## config.mk

```make
export PLATFORM = asap7
export DESIGN_NAME = uart_cmd_rx_flat
export DESIGN_NICKNAME = d
export VERILOG_FILES = /design/src/rtl/uart_cmd_rx_if.sv /design/src/rtl/uart_cmd_rx.sv /design/src/flat_wrapper.sv
export SDC_FILE = /design/constraint.sdc
export NUM_CORES = 1
export LEC_CHECK = 0
export ABC_AREA = 1
export BUFFER_PORTS_ARGS = -buffer_cell BUFx2_ASAP7_75t_R
export CAP_MARGIN = 20
export CORE_MARGIN = 3
export CORE_UTILIZATION = 40
export CORNER = BC
export DETAILED_ROUTE_END_ITERATION = 16
export GPL_TIMING_DRIVEN = 0
export SLEW_MARGIN = 20
export SYNTH_ARGS = -nofsm -noshare
export SYNTH_HDL_FRONTEND = slang
export SYNTH_SLANG_ARGS = --single-unit
export TNS_END_PERCENT = 20
```

## constraint.sdc

```tcl
# times in ps, capacitances in fF
create_clock -name clk -period 250 [get_ports clk]
set_input_delay 0 -clock clk [delete_from_list [all_inputs] [get_ports clk]]
set_output_delay 0 -clock clk [all_outputs]
set_load 1 [all_outputs]
```

## src/rtl/uart_cmd_rx_if.sv

```systemverilog
// uart_cmd_rx_if: serial line in, received command byte and status out.
// The master drives rx; the receiver (slave) returns the byte and pulses.
interface uart_cmd_rx_if;
   logic       rx;
   logic [7:0] data_out;
   logic       data_valid;
   logic       frame_err;
   logic       busy;

   modport master (
      output rx,
      input  data_out,
      input  data_valid,
      input  frame_err,
      input  busy
   );

   modport slave (
      input  rx,
      output data_out,
      output data_valid,
      output frame_err,
      output busy
   );
endinterface

```

## src/rtl/uart_cmd_rx.sv

```systemverilog
// uart_cmd_rx: 8N1 LSB-first UART receiver producing the command byte.
// rx is double-synchronised; start and stop bits are sampled mid-bit.
module uart_cmd_rx #(
   parameter int CLKS_PER_BIT = 5208
) (
   input  logic           clk,
   input  logic           reset,
   uart_cmd_rx_if.slave   bus
);

   localparam int HALF_BIT = CLKS_PER_BIT / 2;
   localparam int CW       = $clog2(CLKS_PER_BIT);

   localparam logic [CW-1:0] FULL_LAST = CW'(CLKS_PER_BIT - 1);
   localparam logic [CW-1:0] HALF_LAST = CW'(HALF_BIT - 1);

   typedef enum logic [2:0] {
      S_IDLE,
      S_START,
      S_DATA,
      S_STOP,
      S_BREAK
   } state_t;

   state_t        state;
   state_t        state_nxt;
   logic [1:0]    sync;
   logic          rx_s;
   logic [CW-1:0] cnt;
   logic [2:0]    bit_idx;
   logic [7:0]    shift;
   logic [7:0]    data_q;
   logic          dv_q;
   logic          fe_q;
   logic          expiry;
   logic          dv_nxt;
   logic          fe_nxt;
   logic          busy_c;

   assign rx_s   = sync[1];
   assign expiry = (state == S_START) ? (cnt == HALF_LAST)
                                      : (cnt == FULL_LAST);

   // State register; reset aborts any frame in progress.
   always_ff @(posedge clk) begin
      if (reset) state <= S_IDLE;
      else       state <= state_nxt;
   end

   // Next-state decode driven by the synchronised line and bit timer.
   always_comb begin
      state_nxt = state;
      unique case (state)
         S_IDLE:  if (!rx_s) state_nxt = S_START;
         S_START: if (expiry) state_nxt = rx_s ? S_IDLE : S_DATA;
         S_DATA:  if (expiry && bit_idx == 3'd7) state_nxt = S_STOP;
         S_STOP:  if (expiry) state_nxt = rx_s ? S_IDLE : S_BREAK;
         S_BREAK: if (rx_s) state_nxt = S_IDLE;
         default: state_nxt = S_IDLE;
      endcase
   end

   // Output decode: frame result at the mid stop-bit sample, busy flag.
   always_comb begin
      dv_nxt = 1'b0;
      fe_nxt = 1'b0;
      busy_c = (state != S_IDLE);
      if (state == S_STOP && expiry) begin
         dv_nxt = rx_s;
         fe_nxt = !rx_s;
      end
   end

   // Datapath: synchroniser, bit timer, shift register and held byte.
   always_ff @(posedge clk) begin
      if (reset) begin
         sync    <= 2'b11;
         cnt     <= '0;
         bit_idx <= 3'd0;
         shift   <= 8'h00;
         data_q  <= 8'h00;
         dv_q    <= 1'b0;
         fe_q    <= 1'b0;
      end else begin
         sync <= {sync[0], bus.rx};
         dv_q <= dv_nxt;
         fe_q <= fe_nxt;
         if (state == S_IDLE || state == S_BREAK)
            cnt <= '0;
         else if (expiry)
            cnt <= '0;
         else
            cnt <= cnt + CW'(1);
         if (state == S_START && expiry)
            bit_idx <= 3'd0;
         else if (state == S_DATA && expiry && bit_idx != 3'd7)
            bit_idx <= bit_idx + 3'd1;
         if (state == S_DATA && expiry)
            shift <= {rx_s, shift[7:1]};
         if (dv_nxt)
            data_q <= shift;
      end
   end

   assign bus.data_out   = data_q;
   assign bus.data_valid = dv_q;
   assign bus.frame_err  = fe_q;
   assign bus.busy       = busy_c;

endmodule
```

## src/flat_wrapper.sv

```systemverilog
// flat-port wrapper written by rule: the top's interface ports become plain ports
module uart_cmd_rx_flat 
#(
   parameter int CLKS_PER_BIT = 5208
)
  (clk, reset, bus_rx, bus_data_out, bus_data_valid, bus_frame_err, bus_busy);
  uart_cmd_rx_if bus_i ();
  input  logic clk;
  input  logic reset;
  input wire logic [$bits(bus_i.rx)-1:0] bus_rx;
  output wire logic [$bits(bus_i.data_out)-1:0] bus_data_out;
  output wire logic [$bits(bus_i.data_valid)-1:0] bus_data_valid;
  output wire logic [$bits(bus_i.frame_err)-1:0] bus_frame_err;
  output wire logic [$bits(bus_i.busy)-1:0] bus_busy;
  assign bus_i.rx = bus_rx;
  assign bus_data_out = bus_i.data_out;
  assign bus_data_valid = bus_i.data_valid;
  assign bus_frame_err = bus_i.frame_err;
  assign bus_busy = bus_i.busy;
  uart_cmd_rx #(.CLKS_PER_BIT(CLKS_PER_BIT)) u_core (.clk(clk), .reset(reset), .bus(bus_i));
endmodule
```

==> key figures, run 1 <==
Logic synthesis
  – Yosys synthesis warning count: 1
  – Yosys cell types: 26
  – FF+latch count, synth: 39
  – Area contributors post-synth: DFFHQNx1, AOI21x1, NAND2x1
  – Synthesized area: about 29 um2
  – Area fraction of the dominant cell type after synthesis: about two fifths
  – Cell taking the most area after synthesis: DFFHQNx1
  – Synth Net Count: around 230
  – Ys flop type: DFFHQNx1
  – Synth Instances: 224
  – Register area share after synthesis: about two fifths
  – Average size of a mapped cell: about 0.13 um2
  – FFs w/ async S/R, synth: 0%

Floorplanning
  – I/O pin total: 14
  – Total die area: between 200 and 250 um2
  – Die Ht: around 14 um
  – Chip width: 14.50 um
  – Core Area: 68.23 um2
  – Num rows: 30
  – Initial Utilization: 42.31%

Global routing
  – Global route hottest layer: M2
  – GRT overflow: 0
  – M4 usage: slightly above 1%
  – Global-route wire length before repair: around 730 um
  – Global Route Usage Sum: approximately 2.6%
  – GRT M2 Usage: under 10%
  – M3 usage: under 10%
  – Largest net degree at the start of global routing: 13
  – Vias in the first global route: roughly 1,700

Routing
  – Vias per std cell: approximately 5.6
  – Post-route ant nets: 0
  – M4 Routed Length: 17 um
  – Drt pass-1 iters: 2
  – Routed wl M3: about 180 um
  – DR iter-0 viols: 54
  – WL per Instance: 1.339 um
  – DRC violations left: 0
  – Via count: about 1,700
  – Drt total wl: around 420 um
  – WL M2: ~210 um

Cells and area
  – FILL cells: 360
  – Most frequent cells in the layout: INVx1, DFFHQNx1, AOI21x1
  – Final Non-Filler Cells: just over 300
  – Number of diodes: 0
  – Final instance area: ~33 um2
  – Nets: roughly 250
  – Final core utilization: between 40% and 50%
  – Ratio of cells with drive above 1 in the final layout: around a quarter
  – Area growth syn-to-layout: 14.45%

Clock tree
  – Clk pin slew, worst setup/hold paths: about 28 ps
  – Inserted Clock Buffers: 5
  – H-tree levels: 2
  – CTS Sinks: 39
  – Post-CTS setup buffers: 0
  – CTS Buffer Depth: 2
  – TritonCTS clock tree: built
  – Clock Latency Late Sink: 40 ps
  – Cts repair resizes: 0
  – CTS root buffer: BUFx2

STA
  – Worst-Margin Slew: about 45 ps
  – Fmax: roughly 4.4 GHz
  – RSZ-0062 raised after global routing: no
  – Worst setup margin: around 24 ps
  – Fin crit period: 226.2 ps
  – Setup tns final: 0 ps
  – Final hold viol count: 0
  – Slew Viols, Final: 0
  – Rel. slew slack: between 80% and 90%
  – Min Hold Slack: 1.118 ps
  – # setup viols final: 0
  – Post-Route Skew: 3.876 ps
  – Fin crit share: 90.49%

Min path
  – Min-Delay Path Class: input pin to register
  – Hold Startpoint: reset

Critical path
  – Worst setup SP type: register
  – Critical Path AT: about 260 ps
  – CP required: between 200 and 300 ps
  – Crit Path Class: register to register
  – CP max FO: 10
  – CP endpoint kind: register
  – Reg2reg start: u_core.state[0]$_SDFFE_PP0P_
  – Worst Setup SP: u_core.state[0]$_SDFFE_PP0P_

Placement
  – Placed Area: between 30 and 40 um2
  – Dpl ws: 21.85 ps
  – Detail Placement HPWL: between 300 and 400 um
  – IO buf count: 13
  – Final Wtd Congestion: between 0.5 and 0.6
  – Placed cells: ~300

Status
  – Status: finished, final reports clean

Flow run
  – Max-Cap Viols: 0

Pwr
  – Peak supply drop: ~4 mV
  – Total Power: ~490 uW
  – Pwr/cell area: between 10,000 and 15,000 nW/um2
  – Static Leak: ~20 nW
## state kept, by name (all words and copies together), names as in the netlist
| signal | count |
|---|---|
| u_core.bus.data_valid | 1 |
| u_core.bit_idx | 3 |
| u_core.cnt | 13 |
| u_core.sync | 2 |
| u_core.bus.data_out | 8 |
| u_core.bus.frame_err | 1 |
| u_core.state | 3 |
| u_core.shift | 8 |
## synth_stat cells, types with 2 or more instances
cell	count
AND2x2	6
AND3x1	17
AO21x1	12
AOI21x1	26
BUFx3	2
DFFHQNx1	39
INVx1	39
INVx2	2
NAND2x1	24
NAND2x2	5
NAND3x1	3
NOR2x1	12
NOR2x2	6
NOR3x1	3
OAI21x1	14
OR2x2	3
XNOR2x2	2
## cell type report
cell class	count	area [um2]	area share, %
clock buffer	8	1.108	3.354
buffer	6	0.9769	2.957
sequential	39	11.37	34.42
inverter	43	1.997	6.046
timing repair buffer	18	1.312	3.972
multi-input combinational	136	14.52	43.95
tap	60	1.750	5.296
## routing by layer
layer	vias to the layer above	part of all wire, %
M1	750	-
M2	918	49
M3	42	43
M4	15	4.1
M5	0	2.7
M6	0	0
M7	-	0
## power breakdown
| part | total, mW | switching [mW] | internal [mW] | leakage (nW) |
|---|---|---|---|---|
| clock | 0.193 | 0.0811 | 0.112 | 0.946 |
| combinational | 0.0526 | 0.0322 | 0.0204 | 12.5 |
| sequential | 0.241 | 0.00339 | 0.237 | 6.37 |
## path summary, 6_finish.rpt
path	end	slack [ps]	cells past startpoint
setup reg to reg	u_core.bus.data_out[7]$_SDFFE_PP0P_	24	11
hold / removal	u_core.shift[4]$_SDFFE_PP0P_	1	5
setup / recovery	u_core.bus.data_out[7]$_SDFFE_PP0P_	24	11
hold reg to reg	u_core.sync[1]$_SDFF_PP1_	33	1
## timing repair
item	CTS	global route
setup endpoints to repair	0	0
hold buffers	5	0
endpoints found under the hold margin	10	0
## worst max-delay path, cell delays in order (launching register included)
cell and delay [ps]:
DFFHQNx1 51, INVx2 13, NAND2x2 14, NOR2x2 15, NOR2x2 10, NOR2x2 14, NAND2x2 14, NOR2x2 17
NAND2x2 25, BUFx12f 21, OAI21x1 9, AOI21x1 9
## kinds of logic after synthesis
logic type      Yosys count  share of synthesized area [%]
simple gates             81                          29.04
compound gates           53                          20.15
flops                    39                          39.39
xor+xnor                  2                          1.111
buf+inv                  49                          10.30
No activity file was read; power rests on OpenSTA's default activity.
==> inputs of run 2 (changes only) <==
CORE_UTILIZATION = 35   (was 40)
==> run 2 against run 1 <==
Effect of this change: cell area fell by 0.22%; sequential power barely moved; worst setup slack got worse by 3.2 ps; routed wire length rose by 1.2%; power fell by 9.0%; register-to-register slack got worse by 3 ps; sequential share of layout area rose by 0.076 points; global-route usage fell by 0.22 points; non-clock buffer count rose by 2; via count fell by 3.0%; worst hold slack improved by 6.2 ps; first-iteration DRC count fell by 3.7%; critical path type unchanged; critical endpoint unchanged.
==> key figures, run 2 (synthesized netlist as in run 1, its figures left out) <==
Critical path
  – Critical Path AT: 262 ps (+4 ps)
  – CP dominant cell by count: NOR2x2
  – Worst setup SP type: register
  – Worst Setup SP: u_core.state[0]$_SDFFE_PP0P_
  – Worst r2r dst: u_core.bus.data_out[7]$_SDFFE_PP0P_
  – WP depth: 11 (unchanged)
  – CP cell instances: INVx2 -> NAND2x2 -> NOR2x2 -> NOR2x2 -> NOR2x2 -> NAND2x2 -> NOR2x2 -> NAND2x2 -> BUFx12f -> OAI21x1 -> AOI21x1
  – CP max FO: 10 (unchanged)
  – CP required: 283 ps (about the same)
  – Critical Path End: u_core.bus.data_out[7]$_SDFFE_PP0P_
  – CP top delay family: simple AND/OR/NAND/NOR gates
  – Crit Path Class: register to register
  – Reg-to-reg setup timing slack: 21 ps (-3 ps)
  – CP max stage cell: DFFHQNx1
  – CP endpoint kind: register
  – R2r worst-path depth: 11 (unchanged)
  – Reg2reg start: u_core.state[0]$_SDFFE_PP0P_
  – WP buf/inv: 2 (unchanged)
  – Crit path largest cell delay: 52 ps (about the same)

STA
  – Post-Route Skew: 4.313 ps (+0.4369 ps)
  – Rel. slew slack: 86.17% (+0.12 points)
  – Final hold viol count: 0 (unchanged)
  – Setup tns final: 0 ps (unchanged)
  – Fin crit period: 229.4 ps (+3.201 ps)
  – RSZ-0062 raised after global routing: no
  – Fmax: 4.359 GHz (-1.4%)
  – # setup viols final: 0 (unchanged)
  – Fin crit share: 91.77% (+1.3 points)
  – Slew Viols, Final: 0 (unchanged)
  – Worst-Margin Slew: 44.25 ps (-0.3828 ps)

Cells and area
  – Area growth syn-to-layout: 14.19%
  – Multi-input gate area: 14.52 um2 (unchanged)
  – FF/Latch Area: 11.37 um2 (unchanged)
  – Most frequent cells in the layout: INVx1, DFFHQNx1, AOI21x1, BUFx2, NAND2x1
  – Number of flip-flops in the largest register: 13 (unchanged)
  – Largest reg by FF count: u_core.cnt
  – Final core utilization: 42.31% (-6.1 points)
  – Ratio of cells with drive above 1 in the final layout: 24.60% (+0.60 points)
  – Number of diodes: 0 (unchanged)
  – FILL cells: 402 (+12%)
  – Nets: 254 (+0.79%)

Min path
  – Min-Delay Path Class: input pin to register

Clock tree
  – Inserted Clock Buffers: 5 (unchanged)
  – Post-CTS setup buffers: 0 (unchanged)
  – Clk pin slew, worst setup/hold paths: 29 ps (about the same)
  – CTS Sinks: 39 (unchanged)
  – CTS Buffer Depth: 2 (unchanged)
  – H-tree levels: 2 (unchanged)
  – TritonCTS clock tree: built
  – Clock Latency Late Sink: 41 ps (about the same)
  – CTS root buffer: BUFx2

Routing
  – WL per Instance: 1.329 um (-0.72%)
  – DR iter-0 viols: 52 (-3.7%)
  – Via count: 1,673 (-3.0%)
  – Post-route ant nets: 0 (unchanged)
  – Drt pass-1 iters: 3 (+1)
  – Vias per std cell: 5.294 (-4.9%)
  – Drt total wl: 420 um (+1.2%)
  – DRC violations left: 0 (unchanged)

Floorplanning
  – Initial Utilization: 37.05% (-5.3 points)
  – Num rows: 32 (+6.7%)
  – Chip width: 15.08 um (+4.0%)
  – Core Area: 77.92 um2 (+14%)
  – I/O pin total: 14 (unchanged)
  – Die Ht: 15.08 um (+4.0%)
  – Total die area: 227.4 um2 (+8.2%)

Pwr
  – Clock power share: 33.6% (-6.1 points)
  – Switching pwr: 124.1 uW (+6.4%)
  – Peak supply drop: 3.219 mV (-18%)
  – Share of power burned in registers: 54.4% (+5.0 points)
  – Pwr/cell area: 13,430 nW/um2 (-8.8%)
  – Static Leak: 19.50 nW (-1.4%)
  – Logic pwr share: 12.0% (+1.2 points)
  – Switching Share: 28.02% (+4.0 points)
  – Internal power: 318.7 uW (-14%)

Global routing
  – Global Route Usage Sum: 2.406% (-0.22 points)
  – Largest net degree at the start of global routing: 14 (+1)
  – Vias in the first global route: 1,644 (-0.54%)
  – GRT overflow: 0 (unchanged)
  – Global-route wire length before repair: 729 um (-0.55%)

Placement
  – Detail Placement HPWL: 322.7 um (-1.4%)
  – Final Wtd Congestion: 0.5024 (-2.5%)
  – IO buf count: 13 (unchanged)

Status
  – Status: finished, final reports clean

Flow run
  – Max-Cap Viols: 0 (unchanged)
## run 2: cell type report
class / count / share of cell area, %
clock buffer: 6 / 1.813
clock inverter: 2 / 0.5307
sequential: 39 / 34.50
tap: 64 / 5.661
inverter: 43 / 6.059
timing repair buffer: 20 / 4.423
buffer: 6 / 2.963
multi-input combinational: 136 / 44.05
## run 2: timing repair
action                                  4_1_cts  5_1_grt
hold buffers                                  7        0
resized for setup                             0        0
endpoints found under the setup margin        0        0
endpoints found under the hold margin        10        0
## run 2: per-layer routing
layer  wire [um]  global-route usage, %
M7             0                      0
M5            11                 0.7180
M4            15                 0.9312
M6             0                      0
M3           187                  4.460
M2           205                  5.571
## run 2: worst reg2reg max path: stages, from the launching register on
cell      delay [ps]
DFFHQNx1          52
INVx2             14
NAND2x2           14
NOR2x2            15
NOR2x2            12
NOR2x2            14
NAND2x2           15
NOR2x2            17
NAND2x2           26
BUFx12f           24
OAI21x1           10
AOI21x1            9
## run 2: stage by stage
step | std cells | area [um2] | total power [mW] | hold slack [ps] | setup slack, ps
finish | 316 | 32.97 | 0.4427 | 7.323 | 20.57
global route | 316 | 32.97 | 0.4565 | 6.288 | 11.00
CTS | 316 | 32.97 | 0.4469 | 6.338 | 21.90
detailed placement | 301 | 31.68 | 0.3013 | 16.42 | 21.18
global placement | 301 | 31.68 | 0.3012 | 16.26 | 21.82
floorplan | 224 | 28.87 | 0.2951 | 4.551 | 36.37
## run 2: power groups by stage
stage / combinational (mW) / sequential (mW) / clock [mW]
floorplan: 0.0453 / 0.250 / 0
global placement: 0.0511 / 0.250 / 0
detailed placement: 0.0512 / 0.250 / 0
CTS: 0.0538 / 0.241 / 0.152
global route: 0.0560 / 0.241 / 0.159
finish: 0.0531 / 0.241 / 0.149
## run 2: how the worst min path moves through the flow
stage / start / endpoint / slack, ps / cells past startpoint
floorplan: bus_rx / u_core.sync[0]$_SDFF_PP1_ / 5 / 1
global placement: bus_rx / u_core.sync[0]$_SDFF_PP1_ / 16 / 2
detailed placement: bus_rx / u_core.sync[0]$_SDFF_PP1_ / 16 / 2
CTS: bus_rx / u_core.sync[0]$_SDFF_PP1_ / 6 / 5
global route: bus_rx / u_core.sync[0]$_SDFF_PP1_ / 6 / 5
finish: bus_rx / u_core.sync[0]$_SDFF_PP1_ / 7 / 5
==> inputs of run 3 (changes only) <==
CORE_UTILIZATION = 25   (was 35)
CTS_BUF_LIST = BUFx2_ASAP7_75t_R   (was not set)
==> run 3 against run 2 <==
Effect of this change: critical path depth did not move; cell count rose by 3.2%; combinational power fell by 1%; global-route usage fell by 0.46 points; first-iteration DRC count fell by 29%; count of clock-buffer cells in the layout did not move; sequential share of layout area barely moved; non-clock buffer count fell by 2; worst hold slack got worse by 4.6 ps; routed wire length fell by 0.24%.
==> key figures, run 3 (synthesized netlist as in run 1, its figures left out) <==
Status
  – Status: finished, final reports clean

STA
  – Slew Viols, Final: 0 (unchanged)
  – Fmax: 4.385 GHz (+0.61%)
  – # setup viols final: 0 (unchanged)
  – Post-Route Skew: 3.914 ps (-0.3992 ps)
  – Worst-Margin Slew: 43.67 ps (-0.5833 ps)
  – Final hold viol count: 0 (unchanged)
  – Fin crit period: 228.0 ps (-1.390 ps)
  – Rel. slew slack: 86.35% (+0.18 points)
  – Fin crit share: 91.22% (-0.56 points)
  – RSZ-0062 raised after global routing: no
  – Min Hold Slack: 2.727 ps (-4.596 ps)
  – Setup tns final: 0 ps (unchanged)

Floorplanning
  – Total die area: 280.4 um2 (+23%)
  – Chip width: 16.75 um (+11%)
  – Initial Utilization: 26.32% (-11 points)
  – Core Area: 109.7 um2 (+41%)
  – Num rows: 38 (+19%)
  – Die Ht: 16.75 um (+11%)
  – I/O pin total: 14 (unchanged)

Global routing
  – Global-route wire length before repair: 735 um (+0.82%)
  – Vias in the first global route: 1,625 (-1.2%)
  – Largest net degree at the start of global routing: 13 (-1)
  – GRT overflow: 0 (unchanged)
  – Global Route Usage Sum: 1.943% (-0.46 points)

Cells and area
  – Number of flip-flops in the largest register: 13 (unchanged)
  – FF/Latch Area: 11.37 um2 (unchanged)
  – FILL cells: 510 (+27%)
  – Largest reg by FF count: u_core.cnt
  – Number of diodes: 0 (unchanged)
  – Ratio of cells with drive above 1 in the final layout: 24.00% (-0.60 points)
  – Area growth syn-to-layout: 14.24% (about the same)
  – Multi-input gate area: 14.52 um2 (unchanged)
  – Most frequent cells in the layout: INVx1, DFFHQNx1, AOI21x1
  – Nets: 252 (-0.79%)
  – Final instance area: 32.98 um2 (about the same)

Clock tree
  – Clk pin slew, worst setup/hold paths: 27 ps (about the same)
  – TritonCTS clock tree: built
  – CTS Sinks: 39 (unchanged)
  – Clock Latency Late Sink: 40 ps (about the same)
  – CTS root buffer: BUFx2
  – H-tree levels: 2 (unchanged)
  – Inserted Clock Buffers: 5 (unchanged)
  – CTS Buffer Depth: 2 (unchanged)

Min path
  – Min-Delay Path Class: input pin to register
  – WHS Endpoint: u_core.shift[2]$_SDFFE_PP0P_
  – Worst hold path depth: 5 (unchanged)
  – Hold Startpoint: reset

Pwr
  – Pwr/cell area: 12,440 nW/um2 (-7.4%)
  – Static Leak: 19.20 nW (-1.6%)
  – Peak supply drop: 4.615 mV (+43%)
  – Total Power: 410.2 uW (-7.4%)

Critical path
  – Reg-to-reg setup timing slack: 22 ps (about the same)
  – CP cell instances: INVx2 -> NAND2x2 -> NOR2x2 -> NOR2x2 -> NOR2x2 -> NAND2x2 -> NOR2x2 -> NAND2x2 -> BUFx12f -> OAI21x1 -> AOI21x1
  – WP buf/inv: 2 (unchanged)
  – Critical Path AT: 260 ps (-2 ps)
  – R2r worst-path depth: 11 (unchanged)
  – CP top delay family: simple AND/OR/NAND/NOR gates
  – CP dominant cell by count: NOR2x2
  – Worst setup SP type: register
  – CP max stage cell: DFFHQNx1
  – CP required: 282 ps (about the same)
  – Crit Path Class: register to register
  – Crit path largest cell delay: 51 ps (about the same)
  – Reg2reg start: u_core.state[0]$_SDFFE_PP0P_
  – CP endpoint kind: register
  – Worst r2r dst: u_core.bus.data_out[7]$_SDFFE_PP0P_
  – CP max FO: 10 (unchanged)

Placement
  – Placed Area: 32.03 um2 (+1.1%)
  – Final Wtd Congestion: 0.5202 (+3.5%)
  – Detail Placement HPWL: 336.2 um (+4.2%)
  – IO buf count: 13 (unchanged)

Routing
  – Via count: 1,685 (+0.72%)
  – Post-route ant nets: 0 (unchanged)
  – Drt pass-1 iters: 2 (-1)
  – Vias per std cell: 5.169 (-2.4%)
  – DR iter-0 viols: 37 (-29%)
  – WL per Instance: 1.285 um (-3.3%)
  – Drt total wl: 419 um (-0.24%)
  – DRC violations left: 0 (unchanged)

Flow run
  – Max-Cap Viols: 0 (unchanged)
run 3: per-stage QoR:
stage / util, % / setup slack, ps / std cells
after detailed placement: 29.20 / 22.24 / 313
after floorplan: - / 36.37 / 224
after global routing: 30.06 / 12.89 / 326
after CTS: 30.06 / 22.83 / 326
after global placement: 29.20 / 22.92 / 313
final: 30.06 / 21.96 / 326
run 3: power breakdown:
part           total (mW)  internal (mW)  switching (mW)
logic              0.0525         0.0204          0.0321
clock network       0.117         0.0367          0.0806
registers           0.240          0.237         0.00322
total               0.410          0.294           0.116
run 3: repair_timing:
item                                   CTS  global route
endpoints found under the hold margin    8             0
gates resized for setup                  0             0
setup buffers                            0             0
hold buffers                             5             0
run 3: how the worst max path moves through the flow:
stage | slack [ps] | start | endpoint | cells past startpoint
final | 22 | u_core.state[0]$_SDFFE_PP0P_ | u_core.bus.data_out[7]$_SDFFE_PP0P_ | 11
after global routing | 13 | u_core.state[0]$_SDFFE_PP0P_ | u_core.bus.data_out[7]$_SDFFE_PP0P_ | 11
after CTS | 23 | u_core.state[0]$_SDFFE_PP0P_ | u_core.bus.data_out[7]$_SDFFE_PP0P_ | 11
after detailed placement | 22 | u_core.state[0]$_SDFFE_PP0P_ | u_core.bus.data_out[7]$_SDFFE_PP0P_ | 11
after global placement | 23 | u_core.state[0]$_SDFFE_PP0P_ | u_core.bus.data_out[7]$_SDFFE_PP0P_ | 11
after floorplan | 36 | u_core.cnt[0]$_SDFF_PP0_ | u_core.bus.data_out[7]$_SDFFE_PP0P_ | 11
run 3: worst min-delay path: cells and delay by family:
kind                   cells  cell delay (ps)
AOI/OAI and AO/OA          2               17
buffers and inverters      3               39
run 3: layout make-up:
| type | instances | share of cell area, % |
|---|---|---|
| plain buffers | 6 | 2.962 |
| clock buffers | 6 | 1.326 |
| multi-input cells | 136 | 44.03 |
| repair buffers | 18 | 3.979 |
| flip-flops and latches | 39 | 34.48 |
| well taps | 76 | 6.720 |
| clock inverters | 2 | 0.4421 |
| inverters | 43 | 6.057 |
run 3: per-layer routing:
layer / up-vias / wire [um] / global-route usage, % / share of wire (%)
M1: 750 / - / - / -
M2: 889 / 205 / 4.745 / 49
M3: 36 / 182 / 3.305 / 43
M4: 10 / 22 / 0.8416 / 5.3
M5: 0 / 9 / 0.6162 / 2.1
M6: 0 / 0 / 0 / 0
M7: - / 0 / 0 / 0
